### src/rtl/regfile_wb_arbiter_pkg.sv
// Shared constants and helpers for the register-file writeback arbiter.
package regfile_wb_arbiter_pkg;

   localparam int WIDTH  = 32;
   localparam int LENGTH = 32;
   localparam int ADDR_W = $clog2(LENGTH);

   localparam int REQ_ALU = 0;
   localparam int REQ_LSU = 1;
   localparam int REQ_CSR = 2;

   function automatic logic [0:LENGTH-1] onehot_decode(input logic [ADDR_W-1:0] addr);
      logic [0:LENGTH-1] sel;
      sel       = '0;
      sel[addr] = 1'b1;
      return sel;
   endfunction

endpackage

### src/rtl/regfile_wb_arbiter_rr_arbiter.sv
// NREQ-way round-robin arbiter; the search starts at rr_ptr and the pointer
// moves past the winner whenever the grant is accepted.
module rr_arbiter #(
   parameter int NREQ  = 3,
   localparam int IDX_W = $clog2(NREQ)
) (
   input  logic             clk,
   input  logic             rst,
   input  logic [0:NREQ-1]  valid_i,
   input  logic             accept_i,
   output logic [0:NREQ-1]  grant_o,
   output logic [IDX_W-1:0] grant_idx_o
);

   logic [IDX_W-1:0] ptr_q, ptr_d;
   logic             found;
   int               cand;

   always_comb begin
      grant_o     = '0;
      grant_idx_o = '0;
      found       = 1'b0;
      cand        = 0;
      for (int k = 0; k < NREQ; k++) begin
         cand = (int'(ptr_q) + k) % NREQ;
         if (!found && valid_i[cand]) begin
            found         = 1'b1;
            grant_o[cand] = 1'b1;
            grant_idx_o   = IDX_W'(cand);
         end
      end
   end

   always_comb begin
      ptr_d = ptr_q;
      if (accept_i && found) begin
         ptr_d = (grant_idx_o == IDX_W'(NREQ - 1)) ? '0 : grant_idx_o + 1'b1;
      end
   end

   always_ff @(posedge clk or posedge rst) begin
      if (rst) begin
         ptr_q <= '0;
      end else begin
         ptr_q <= ptr_d;
      end
   end

endmodule

### src/rtl/regfile_wb_arbiter.sv
// Register-file write-port arbiter: round-robin over writeback units, one
// registered write stage, and a busy scoreboard for RAW hazard detection.
module regfile_wb_arbiter #(
   parameter int  WIDTH  = regfile_wb_arbiter_pkg::WIDTH,
   parameter int  LENGTH = regfile_wb_arbiter_pkg::LENGTH,
   parameter int  NREQ   = 3,
   localparam int ADDR_W = $clog2(LENGTH)
) (
   input  logic                     clk,
   input  logic                     rst,
   input  logic [0:NREQ-1]          req_valid,
   output logic [0:NREQ-1]          req_ready,
   input  logic [NREQ*ADDR_W-1:0]   req_addr,
   input  logic [NREQ*WIDTH-1:0]    req_data,
   input  logic                     alloc_valid,
   input  logic [ADDR_W-1:0]        alloc_addr,
   input  logic                     flush,
   input  logic [ADDR_W-1:0]        rs1_addr,
   input  logic [ADDR_W-1:0]        rs2_addr,
   output logic                     rs1_busy,
   output logic                     rs2_busy,
   output logic [0:LENGTH-1]        reg_write_en,
   output logic [0:WIDTH-1]         write_data,
   output logic                     write_en,
   output logic [0:LENGTH-1]        busy_vec
);
   import regfile_wb_arbiter_pkg::*;

   localparam int IDX_W = $clog2(NREQ);

   logic [0:NREQ-1]   grant;
   logic [IDX_W-1:0]  grant_idx;
   logic              transfer;
   logic [ADDR_W-1:0] sel_addr;
   logic [WIDTH-1:0]  sel_data;

   logic              we_q;
   logic [ADDR_W-1:0] addr_q;
   logic [0:LENGTH-1] onehot_q;
   logic [WIDTH-1:0]  data_q;
   logic [0:LENGTH-1] busy_q, busy_d;

   rr_arbiter #(.NREQ(NREQ)) u_rr_arbiter (
      .clk        (clk),
      .rst        (rst),
      .valid_i    (req_valid),
      .accept_i   (transfer),
      .grant_o    (grant),
      .grant_idx_o(grant_idx)
   );

   assign req_ready = rst ? '0 : grant;
   assign transfer  = |req_ready;
   assign sel_addr  = req_addr[int'(grant_idx)*ADDR_W +: ADDR_W];
   assign sel_data  = req_data[int'(grant_idx)*WIDTH +: WIDTH];

   // x0 writes are accepted but never reach the register file.
   always_ff @(posedge clk or posedge rst) begin
      if (rst) begin
         we_q     <= 1'b0;
         addr_q   <= '0;
         onehot_q <= '0;
         data_q   <= '0;
      end else if (transfer) begin
         we_q     <= (sel_addr != '0);
         addr_q   <= sel_addr;
         onehot_q <= (sel_addr != '0) ? onehot_decode(sel_addr) : '0;
         data_q   <= sel_data;
      end else begin
         we_q     <= 1'b0;
         onehot_q <= '0;
      end
   end

   // Clear on the edge the write lands, then a fresh allocation overrides it.
   always_comb begin
      busy_d = busy_q;
      if (flush) begin
         busy_d = '0;
      end else begin
         if (we_q) begin
            busy_d[addr_q] = 1'b0;
         end
         if (alloc_valid && (alloc_addr != '0)) begin
            busy_d[alloc_addr] = 1'b1;
         end
      end
      busy_d[0] = 1'b0;
   end

   always_ff @(posedge clk or posedge rst) begin
      if (rst) begin
         busy_q <= '0;
      end else begin
         busy_q <= busy_d;
      end
   end

   assign write_en     = we_q;
   assign reg_write_en = onehot_q;
   assign write_data   = data_q;
   assign busy_vec     = busy_q;
   assign rs1_busy     = busy_q[rs1_addr];
   assign rs2_busy     = busy_q[rs2_addr];

endmodule
### config.mk
export PLATFORM = ihp-sg13g2
export DESIGN_NAME = regfile_wb_arbiter
export DESIGN_NICKNAME = d
export VERILOG_FILES = /design/src/rtl/regfile_wb_arbiter_pkg.sv /design/src/rtl/regfile_wb_arbiter_rr_arbiter.sv /design/src/rtl/regfile_wb_arbiter.sv
export SDC_FILE = /design/constraint.sdc
export NUM_CORES = 1
export LEC_CHECK = 0
export ABC_AREA = 1
export CAP_MARGIN = 20
export CORE_ASPECT_RATIO = 0.6
export CORE_UTILIZATION = 63
export DETAILED_ROUTE_END_ITERATION = 7
export DONT_BUFFER_PORTS = 1
export HOLD_SLACK_MARGIN = 0.1
export PLACE_DENSITY = 0.82
export SKIP_LAST_GASP = 1
export SYNTH_ARGS = -nofsm -noshare
export SYNTH_HDL_FRONTEND = slang
export SYNTH_HIERARCHICAL = 1
export SYNTH_SLANG_ARGS = --single-unit
### constraint.sdc
create_clock -name clk -period 3.3 [get_ports clk]
set_clock_uncertainty 0.2 [all_clocks]
set_input_delay 0 -clock clk [delete_from_list [all_inputs] [get_ports clk]]
set_output_delay 0 -clock clk [all_outputs]
set_load 0.005 [all_outputs]
Yosys cells after proc, flatten, opt, wreduce, memory -nomap -nowiden. Cells that the tools add are included. Widths: inputs -> output; s select.

Register bits after elaboration: 103. Output and inout port bits: 102.

Add/sub/neg operators: 3. Multiply operators: 1. Divide/modulo/power cells: 3. Order comparisons: 14. Eq/ne operators: 1. Shifts and indexed selects: 2. Muxes and demuxes: 45. Bitwise logic cells: 13. Reduce and logical (&&, ||, !) cells: 15.

Operator list (count): $mux 31 (4); $ge 32x3->1 const B (3); $lt 32x1->1 const B (3); $not 32->32 (3); $shiftx 96x8->32 (1); $mod 32x3->32 const B (2); $mux 32 (2); $mod 3x3->32 const B (1); $and 31x31->31 (1); $not 31->31 (1); $or 31x31->31 (1); $ge 6x6->1 const B (5); $not 5->6 (5); $mux 1 (20); $lt 6x1->1 const B (3); $demux 1 s5 (3); $shiftx 15x6->5 (1); $mux 3 (4); $bmux 1 s5 (2); $logic_and 1x1->1 (10); $reduce_bool 5->1 (2); $mux 2 (4); $bmux 1 s2 (3); $demux 1 s2 (3); other kinds (8) (10).

Longest topological paths before layout. Gate-level depths: netlist of run 1.

Depth after elaboration: 21. Gate-level depth with buffers: 19.

Modules after synthesis. Netlist of run 1, hierarchy kept.

By module, submodules not included: regfile_wb_arbiter (times used 1, cells each 721, area an instance 10088.4 µm², sequential area each 4898.9 µm²); rr_arbiter (times used 1, cells each 48, area an instance 482.6 µm², sequential area each 98.0 µm²).

Worst setup path after synthesis of run 1. OpenSTA, ideal clock, no wires.

Kind: input port to flip-flop. Start: in rst. End: reg onehot_q (netlist bit reg_write_en[14]). Library setup time: 0.126 ns. Data arrival time: 2.263 ns. Path slack: 0.711 ns. Stages: 8. Buffers on the path: 1. Cells stage by stage: inv_1 nand2_1 nand2_1 buf_8 inv_2 nor2_1 nand2_2 nor2_1.

Cells in the longest elaborated chain, start to end: 3.

Ends and longest elaborated chain: from (decl) (RTL line regfile_wb_arbiter.sv:10) `input logic rst,`; $mux 3 (RTL line regfile_wb_arbiter.sv:52) `assign req_ready = rst ? '0 : grant;`; $reduce_or 3->1 (RTL line regfile_wb_arbiter.sv:53) `assign transfer = |req_ready;`; net transfer (RTL line regfile_wb_arbiter.sv:33) `logic transfer;`; $mux 32 (RTL line regfile_wb_arbiter.sv:64) `end else if (transfer) begin`; to (signal assigned) (RTL line regfile_wb_arbiter.sv:67) `onehot_q <= (sel_addr != '0) ? onehot_decode(sel_addr) : '0;`; to (decl) (RTL line regfile_wb_arbiter.sv:39) `logic [0:LENGTH-1] onehot_q;`.

The timed path passes the listed nets, and every way through them passes these cells. A chain may end at the register's enable or synchronous reset.

Worst setup path after layout of run 1.
Start: reg u_rr_arbiter.ptr_q[0]. End: reg data_q[3] (netlist: write_data[28]).

Elaborated cells between the ends (all ways): 49.

RTL lines: from (decl) (RTL line regfile_wb_arbiter_rr_arbiter.sv:15) `logic [IDX_W-1:0] ptr_q, ptr_d;`; from (signal assigned) (RTL line regfile_wb_arbiter_rr_arbiter.sv:45) `ptr_q <= ptr_d;`; branches (longest 11 deep; another with $mod 32x3->32); $mux 2 * (RTL line regfile_wb_arbiter_rr_arbiter.sv:26) `if (!found && valid_i[cand]) begin`; net grant_idx[1] (RTL line regfile_wb_arbiter.sv:32) `logic [IDX_W-1:0] grant_idx;`; $shiftx 96x8->32 * (RTL line regfile_wb_arbiter.sv:55) `assign sel_data = req_data[int'(grant_idx)*WIDTH +: WIDTH];`; to (signal assigned) (RTL line regfile_wb_arbiter.sv:68) `data_q <= sel_data;`; to (decl) (RTL line regfile_wb_arbiter.sv:40) `logic [WIDTH-1:0] data_q;`.

Mark *: on every way through the listed nets, which the timed path passes. The select of a mux whose other input is x is not followed.

==> run summary, run 1 <==
Via count - 7050
Setup slack, reg-to-reg - -0.009 ns
Hold WC Path Type - in2reg
Setup violators final - 1
Post-route ant nets - 0
Startpoint types - flop
Die X - 202.2 um
Number of synthesized register bits - 102
Fraction of layout cells with a size suffix above 1 - 0.05193
Vias in the first global route - 6378
Initial antenna violation count - 0
Number of placed I/O pins - 235
CTS HTree Levels - 4
Max-cap viol count - 0
Fin. Hold Viols - 0
Drt first pass iters - 5
Starting density of the core - 0.6459
Vias per inst - 7.179
RSZ-0062 raised after global routing - yes
Netlist cell types - 26
Total power - 0.006995 W
Initial DRC count - 878
First-pass GRT wire length - 51260 um
Syn Inst Count - 769
Die area - 27370 um2
Number of port buffers - 0
Violated checks - max-fanout violations, negative setup slack
Slew headroom - 0.7538
Crit path arrival time - 3.27 ns
# DRC - 0
Most frequent cells in the layout - dlygate4sd3_1, nand2_1, dfrbpq_1
Worst-path clk slew - 0.03 ns
Mapped Area - 10570 um2
CTS Buf Count - 17
Fmax - 302.2 MHz
Clock Latency Late Sink - 0.30 ns
DR WL/cell - 36.62 um
Clock root buffer master - buf_8
Nets@finish - 1107
Setup crit end kind - flop
Die height - 135.3 um
Worst slew pin tran - 0.6173 ns
Drt total wl - 35970 um
# clock sinks - 102
TritonCTS clock tree - built
Clk buf depth - 2
CP max FO - 8
Max-fanout violation count - 1
Crit Path Class - reg2reg
Setup slack after layout - -0.009307 ns
Critical Path RT - 3.27 ns
Ys Warns - 4
Post-DP Area - 10510 um2
Design Area, Final - 14160 um2
Final HPWL DP - 21660 um
Status - complete, but fails checks
GRT Total Usage - 0.1706
Peak supply drop - 0.005544 V
Leak Pwr - 281.0 nW
Syn-to-layout area delta - 33.89%
Fin crit period - 3.309 ns
Final core utilization - 0.8648
Syn_area_per_cell - 13.75 um2
Remaining global-route overflow - 0
Final slew viol count - 0
Pwr dens - 494.1 nW/um2
Sequential fraction of the synthesis area - 0.4727
N_diodes - 0
Cell Rows - 26
Tap cells - 0
Most common cell after layout, fill and taps aside - dlygate4sd3_1
Crit share post-route - 1.003
Routability cong. - 0.6124
Largest net degree at the start of global routing - 32
Core ar. - 16370 um2
## critical path, cell delays in order (launching register included)
cell and delay, ns:
dfrbpq_1 0.24, xnor2_1 0.14, buf_2 0.12, nand2_1 0.08, nand2_1 0.14, nor2_2 0.08, nand2_1 0.05, nor2_1 0.05
nor2_1 0.16, inv_2 0.14, nor2b_2 0.14, nor2_1 0.07, nand2_1 0.10, inv_2 0.10, buf_2 0.16, buf_2 0.15
a21oi_1 0.08, dlygate4sd3_1 0.45, a22oi_1 0.11, dlygate4sd3_1 0.42
## final timing paths
check,cells after the start,to,startpoint
min reg2reg,1,addr_q[1],addr_q[1]
min in group asynchronous,2,u_rr_arbiter/ptr_q[0],rst
max,19,write_data[28],u_rr_arbiter/ptr_q[0]
max reg2reg,19,write_data[28],u_rr_arbiter/ptr_q[0]
max in group asynchronous,6,reg_write_en[5],rst
min,4,write_data[7],req_data[24]
## layer usage
layer / track usage / vias up / share of wire / wire length, um
Metal5: 0 / - / 0.0067 / 240
Metal4: 0.03842 / 39 / 0.14 / 4891
Metal3: 0.2289 / 688 / 0.39 / 14030
Metal1: - / 3013 / - / -
Metal2: 0.4534 / 3310 / 0.47 / 16810
## sequential cells by signal, summed over array words and instances (netlist names)
signal	count
write_en	1
addr_q	5
reg_write_en	31
u_rr_arbiter/ptr_q	2
write_data	32
busy_vec	31
## cell type report
type,count,area (um2)
sequential,102,4997
multi-input combinational,528,4623
timing repair buffer,231,3197
fill,505,2214
clock buffer,17,749.3
inverter,92,520.7
clock inverter,10,54.43
tie,2,14.52
## repair_timing
| action | CTS | global route |
|---|---|---|
| hold endpoints to repair | 125 | 4 |
| hold buffers | 161 | 6 |
| setup buffers | 0 | 9 |
| gates resized for setup | 0 | 15 |
| setup endpoints to repair | 0 | 38 |
## logic make-up (layout without fill, tap and decap cells)
logic type	Yosys count	after routing	share of synthesized area
compound gates	149	149	0.1355
buf+inv	138	350	0.09183
other cells	1	2	0.0006866
simple gates	378	378	0.2980
xor+xnor	1	1	0.001373
flops	102	102	0.4727
## through the flow
step,setup slack (ns),instances,TNS [ns],hold WS (ns)
after floorplan,0.7108,770,0,-0.1692
after global placement,1.054,776,0,-0.1461
after detailed placement,0.9079,776,0,-0.1483
after CTS,0.07439,964,0,0.06242
after global routing,-0.09184,982,-0.4137,0.1096
final,-0.009307,982,-0.009307,0.08967
## report_power, final
group	internal (W)	switching [W]	total, W
sequential	0.00214	0.000192	0.00234
combinational	0.00183	0.00171	0.00354
clock	0.000734	0.000387	0.00112
## synth_stat cells (all sizes together)
cell type / n / share of area
a21o: 3 / 0.0036
a21oi: 70 / 0.060
a22oi: 39 / 0.040
buf: 46 / 0.043
dfrbpq: 102 / 0.47
inv: 92 / 0.049
nand2: 127 / 0.090
nand2b: 75 / 0.064
nand3: 93 / 0.080
nand3b: 1 / 0.0012
nor2: 54 / 0.038
nor2b: 4 / 0.0034
nor3: 22 / 0.020
nor4: 1 / 0.0010
o21ai: 37 / 0.032
or2: 1 / 0.00086
tielo: 1 / 0.00069
xnor2: 1 / 0.0014
(Power assumes the default switching activity.)
==> run 2: changes to the inputs <==
- CORE_MARGIN: unset -> 22
==> run 2 against run 1 <==
Net effect:
- the flow finishes with violations (max-fanout violations)
- maximum frequency up 1.6%
- highest routed layer unchanged
- via count down 0.23%
- global-route usage down 1.8 points
- non-clock buffer count down 7
- clock-buffer cell count unchanged
- setup slack better by 0.051 ns
- clock power about the same
- first-iteration DRC count down 12%
- core utilization down 0.68 points
- final area down 0.50%
- critical path depth down 3
- final cell count down 0.71%
==> run summary, run 2 (same netlist as run 1, synthesis figures left out) <==
Core ar. - 16420 um2 (+0.29%)
Peak supply drop - 0.01869 V (+240%)
Buffers & Inverters on Critical Path - 7 (unchanged)
RSZ-0062 raised after global routing - yes
Final Non-Filler Cells - 975 (-0.71%)
Remaining global-route overflow - 0 (unchanged)
CTS Buf Count - 17 (unchanged)
Setup crit end kind - flop
Total power - 0.006910 W (-1.2%)
Number of port buffers - 0 (unchanged)
Initial DRC count - 771 (-12%)
Die height - 144.3 um (+6.6%)
Tap cells - 0 (unchanged)
Largest net degree at the start of global routing - 32 (unchanged)
Metal2 WL - 17010 um (+1.2%)
Fin crit period - 3.258 ns (-0.05125 ns)
CTS HTree Levels - 4 (unchanged)
Pwr dens - 490.6 nW/um2 (-0.71%)
Cell Rows - 26 (unchanged)
Violated checks - max-fanout violations
CP top delay family - buffers and inverters
Slowest CP cell - dlygate4sd3_1
Status - complete, but fails checks
Setup violators final - 0 (-1)
Max-cap viol count - 0 (unchanged)
Nets@finish - 1100 (-0.63%)
Placed instance count - 772 (-0.52%)
Starting density of the core - 0.6440 (-0.001856)
Via count - 7034 (-0.23%)
Final HPWL DP - 23430 um (+8.2%)
Syn-to-layout area delta - 33.22%
Clock root buffer master - buf_8
Worst path most repeated cell - buf_1
Drt total wl - 36870 um (+2.5%)
Fin. Hold Viols - 0 (unchanged)
Most frequent cells in the layout - dlygate4sd3_1, nand2_1, dfrbpq_1
Worst-path clk slew - 0.03 ns (about the same)
# fillers - 500 (-0.99%)
Routability cong. - 0.6266 (+2.3%)
Post-route ant nets - 0 (unchanged)
Most common cell after layout, fill and taps aside - dlygate4sd3_1
# clock sinks - 102 (unchanged)
First-pass GRT wire length - 51840 um (+1.1%)
N_diodes - 0 (unchanged)
Max reg flops - 32 (unchanged)
Max-fanout violation count - 1 (unchanged)
DR WL/cell - 37.81 um (+3.2%)
Final slew viol count - 0 (unchanged)
Crit path arrival time - 3.24 ns (-0.03 ns)
Critical Path Max Stage Delay - 0.43 ns (-0.02 ns)
Number of placed I/O pins - 235 (unchanged)
Die X - 211.2 um (+4.5%)
Drt first pass iters - 5 (unchanged)
Vias in the first global route - 6537 (+2.5%)
Crit Path Class - reg2reg
Hold wc startpoint - req_data[18]
Metal3 wire len - 15050 um (+7.3%)
Leak Pwr - 290.6 nW (+3.4%)
Clock Latency Late Sink - 0.30 ns (about the same)
Worst slew pin tran - 0.6612 ns (+0.04389 ns)
Critical Path RT - 3.28 ns (about the same)
Startpoint types - flop
Final core utilization - 0.8580 (-0.006795)
TritonCTS clock tree - built
Crit share post-route - 0.9873 (-0.01553)
Die area - 30490 um2 (+11%)
# DRC - 0 (unchanged)
Clk buf depth - 2 (unchanged)
Fraction of layout cells with a size suffix above 1 - 0.04615 (-0.005781)
Fmax - 306.9 MHz (+1.6%)
Metal4 WL - 4632 um (-5.3%)
GRT Total Usage - 0.1525 (-0.01804)
Initial antenna violation count - 0 (unchanged)
Crit-path cells - inv_2 -> nor2_2 -> nand2_1 -> nor2b_1 -> nand3_1 -> nand2_2 -> or2_2 -> buf_1 -> nor2_2 -> buf_2 -> buf_1 -> buf_1 -> a21oi_1 -> dlygate4sd3_1 -> a22oi_1 -> dlygate4sd3_1
CP max FO - 8 (unchanged)
Hold WC Path Type - in2reg
RR Startpoint - u_rr_arbiter/ptr_q[1]
Slew headroom - 0.7363 (-0.01750)
Worst setup startpoint - u_rr_arbiter/ptr_q[1]
Vias per inst - 7.214 (+0.49%)
[run 2: worst reg2reg max path, stage delays in order (launching register included)]
cell,delay [ns]
dfrbpq_1,0.25
inv_2,0.08
nor2_2,0.12
nand2_1,0.15
nor2b_1,0.13
nand3_1,0.06
nand2_2,0.06
or2_2,0.19
buf_1,0.14
nor2_2,0.13
buf_2,0.16
buf_1,0.18
buf_1,0.23
a21oi_1,0.13
dlygate4sd3_1,0.43
a22oi_1,0.11
dlygate4sd3_1,0.41
[run 2: final timing paths]
path / end / slack, ns / cells past startpoint
max reg2reg: write_data[12] / 0.04 / 16
max: write_data[12] / 0.04 / 16
max in group asynchronous: reg_write_en[13] / 1.32 / 7
min: write_data[13] / 0.09 / 4
min in group asynchronous: busy_vec[24] / 0.23 / 2
min reg2reg: addr_q[1] / 0.13 / 1
[run 2: metrics by stage]
stage / setup TNS (ns) / hold WS (ns) / setup WS (ns) / area (um2)
final: 0 / 0.09044 / 0.04195 / 14090
after global routing: -0.1069 / 0.1038 / -0.04945 / 14090
after detailed placement: 0 / -0.1562 / 0.7982 / 10480
after floorplan: 0 / -0.1692 / 0.7108 / 10580
after CTS: 0 / 0.06924 / 0.1303 / 13910
after global placement: 0 / -0.1560 / 1.001 / 10480
[run 2: where the power goes]
| group | internal, W | total [W] | switching [W] |
|---|---|---|---|
| sequential | 0.00214 | 0.00234 | 0.000195 |
| combinational | 0.00179 | 0.00345 | 0.00167 |
| clock | 0.000735 | 0.00112 | 0.000382 |
[run 2: timing repair]
action                                  4_1_cts  5_1_grt
setup buffers                                 0        7
hold buffers                                161        4
endpoints found under the hold margin       120        3
gates resized for setup                       0       11
endpoints found under the setup margin        0       35
[run 2: per-layer routing]
| layer | part of all wire | track usage | vias up |
|---|---|---|---|
| Metal5 | 0.0049 | 0.0009095 | - |
| Metal4 | 0.13 | 0.03155 | 27 |
| Metal3 | 0.41 | 0.2223 | 682 |
| Metal2 | 0.46 | 0.3766 | 3321 |
| Metal1 | - | - | 3004 |
[run 2: final cells by class]
type | instances | area [um2] | area share
Clock buffer | 17 | 749.3 | 0.05320
Multi-Input combinational cell | 528 | 4625 | 0.3284
Sequential cell | 102 | 4997 | 0.3548
Timing Repair Buffer | 224 | 3121 | 0.2216
Clock inverter | 10 | 54.43 | 0.003864
Inverter | 92 | 524.4 | 0.03723
Tie cell | 2 | 14.52 | 0.001031
==> run 3: changes to the inputs <==
- CORE_UTILIZATION: 63 -> 64
- CTS_BUF_LIST: unset -> sg13g2_buf_4
- GPL_TIMING_DRIVEN: unset -> 0
- PLACE_DENSITY: 0.82 -> 0.83
==> run 3 against run 2 <==
Net effect:
- the flow finishes with violations (max-fanout violations, negative setup slack)
- combinational power grew 20%
- die area shrank 1.2%
- critical path depth grew 3
==> run summary, run 3 (same netlist as run 1, synthesis figures left out) <==
Status - complete, but fails checks
Violated checks - max-fanout violations, negative setup slack
N_diodes - 0 (unchanged)
Post-route ant nets - 0 (unchanged)
CP top delay family - buffers and inverters
Area of the multi-input gates - 4634 um2 (+0.20%)
Hold WC Path Type - in2reg
# clock sinks - 102 (unchanged)
RSZ-0062 raised after global routing - yes
Max-fanout violation count - 1 (unchanged)
Die X - 209.9 um (-0.62%)
Vias in the first global route - 6923 (+5.9%)
Hold path endpoint - write_data[22]
Setup violators final - 15 (+15)
Drt first pass iters - 7 (+2)
Final HPWL DP - 24380 um (+4.0%)
Clock Latency Late Sink - 0.31 ns (about the same)
Clock root buffer master - buf_4
Buffers & Inverters on Critical Path - 11 (+4)
Setup slack at placement - 0.4762 ns (-0.3220 ns)
Vias per inst - 7.792 (+8.0%)
Most frequent cells in the layout - dlygate4sd3_1, nand2_1, dfrbpq_1
Worst reg2reg path endpoint - write_data[4]
Starting density of the core - 0.6496 (+0.005600)
Pwr dens - 463.5 nW/um2 (-5.5%)
Fraction of layout cells with a size suffix above 1 - 0.06654 (+0.02039)
Cell Rows - 26 (unchanged)
DR WL/cell - 43.15 um (+14%)
Crit Path Class - reg2reg
Final core utilization - 0.9291 (+0.07112)
Crit path arrival time - 3.57 ns (+0.33 ns)
Fin crit period - 3.600 ns (+0.3421 ns)
Worst-path clk slew - 0.07 ns (+0.04 ns)
Fin. Hold Viols - 0 (unchanged)
Tap cells - 0 (unchanged)
Slowest CP cell - dlygate4sd3_1
Metal3 wire len - 17460 um (+16%)
Crit share post-route - 1.091 (+0.1037)
Setup crit end kind - flop
RR Startpoint - u_rr_arbiter/ptr_q[0]
Worst slew pin tran - 0.6999 ns (+0.03862 ns)
Startpoint types - flop
Leak Pwr - 263.0 nW (-9.5%)
Metal2 WL - 17730 um (+4.2%)
Via count - 8431 (+20%)
Remaining global-route overflow - 0 (unchanged)
Clk buf depth - 2 (unchanged)
Initial antenna violation count - 0 (unchanged)
TritonCTS clock tree - built
Core ar. - 16280 um2 (-0.86%)
Setup slack, reg-to-reg - -0.30 ns (-0.34 ns)
Initial DRC count - 1396 (+81%)
Slew headroom - 0.7209 (-0.01540)
Sequential cell area - 5000 um2 (about the same)
Routability cong. - 0.6194 (-1.1%)
Drt total wl - 46690 um (+27%)
GRT Total Usage - 0.1652 (+0.01265)
Die area - 30140 um2 (-1.2%)
First-pass GRT wire length - 54450 um (+5.0%)
Hold Path Depth - 4 (unchanged)
CTS HTree Levels - 4 (unchanged)
Number of placed I/O pins - 235 (unchanged)
Crit-path cells - xnor2_1 -> buf_2 -> nand2_2 -> nand3_1 -> buf_1 -> nor3_2 -> or2_1 -> buf_8 -> buf_2 -> inv_2 -> buf_8 -> buf_2 -> buf_1 -> buf_2 -> nand2b_1 -> dlygate4sd3_1 -> nand3_1 -> dlygate4sd3_1 -> a22oi_1
Metal4 WL - 10520 um (+130%)
Nets@finish - 1207 (+9.7%)
CP Depth - 19 (+3)
Fmax - 277.8 MHz (-9.5%)
FF-to-FF path depth - 19 (+3)
Critical Path RT - 3.27 ns (about the same)
Final TNS setup - -1.223 ns (-1.223 ns)
Peak supply drop - 0.008729 V (-53%)
Most common cell after layout, fill and taps aside - dlygate4sd3_1
Setup slack after layout - -0.3001 ns (-0.3421 ns)
CTS Buf Count - 17 (unchanged)
Max reg flops - 32 (unchanged)
Worst path most repeated cell - buf_2
Number of port buffers - 0 (unchanged)
Syn-to-layout area delta - 43.02%
Largest net degree at the start of global routing - 17 (-47%)
Die height - 143.6 um (-0.55%)
CP max FO - 8 (unchanged)
Critical Path Max Stage Delay - 0.49 ns (+0.06 ns)
Max-cap viol count - 0 (unchanged)
Final slew viol count - 0 (unchanged)
Hold wc startpoint - req_data[41]
# fillers - 279 (-44%)
# DRC - 0 (unchanged)
Total power - 0.007008 W (+1.4%)
[run 3: changes by cell type in the layout (fill, tap and decap cells not counted), moves of 4 or more]
cell	previous run	this run
dlygate4sd3_1	164	231
buf_4	0	22
buf_1	56	73
buf_8	1	5
buf_16	16	0
buf_2	4	17
[run 3: repair_timing]
action | CTS | global route
hold endpoints to repair | 127 | 27
hold buffers | 172 | 61
setup buffers | 0 | 5
resized for setup | 0 | 24
endpoints found under the setup margin | 0 | 61
[run 3: layout make-up]
| type | count | share of cell area |
|---|---|---|
| buffer | 46 | 0.03012 |
| clock buffer | 17 | 0.01632 |
| clock inverter | 10 | 0.003600 |
| inverter | 92 | 0.03468 |
| multi-input combinational | 528 | 0.3065 |
| sequential | 102 | 0.3307 |
| tie | 2 | 0.0009599 |
| timing repair buffer | 285 | 0.2772 |
[run 3: power by group]
group	total [W]	internal [W]	switching [W]
sequential	0.00236	0.00213	0.000225
clock	0.000514	0.000199	0.000315
combinational	0.00414	0.00206	0.00208
[run 3: through the flow]
stage	cell area, um2	cells	hold WS (ns)
2_1_floorplan	10580	770	-0.1692
6_report	15120	1082	0.1094
5_1_grt	15120	1082	0.09070
3_3_place_gp	10580	770	-0.1564
3_5_place_dp	10930	818	-0.1550
4_1_cts	14040	1017	-0.3115
[run 3: worst max-delay path by stage]
stage / startpoint / endpoint / slack, ns
detailed placement: u_rr_arbiter/ptr_q[0] / write_data[14] / 0.48
global route: u_rr_arbiter/ptr_q[0] / write_data[4] / -0.36
finish: u_rr_arbiter/ptr_q[0] / write_data[4] / -0.30
CTS: u_rr_arbiter/ptr_q[0] / write_data[28] / 0.01
floorplan: rst / reg_write_en[14] / 0.71
global placement: rst / reg_write_en[26] / 0.12
[run 3: worst min-delay path, delay by kind of cell]
family	cells	cell delay (ns)
buffers and inverters	1	0.38
AND/OR/NAND/NOR	2	0.15
AO/OA/AOI/OAI	1	0.07
[run 3: routing by layer]
metal   part of all wire  track usage
Metal5             0.021     0.005034
Metal2              0.38       0.4138
Metal3              0.37       0.2349
Metal4              0.23      0.03744
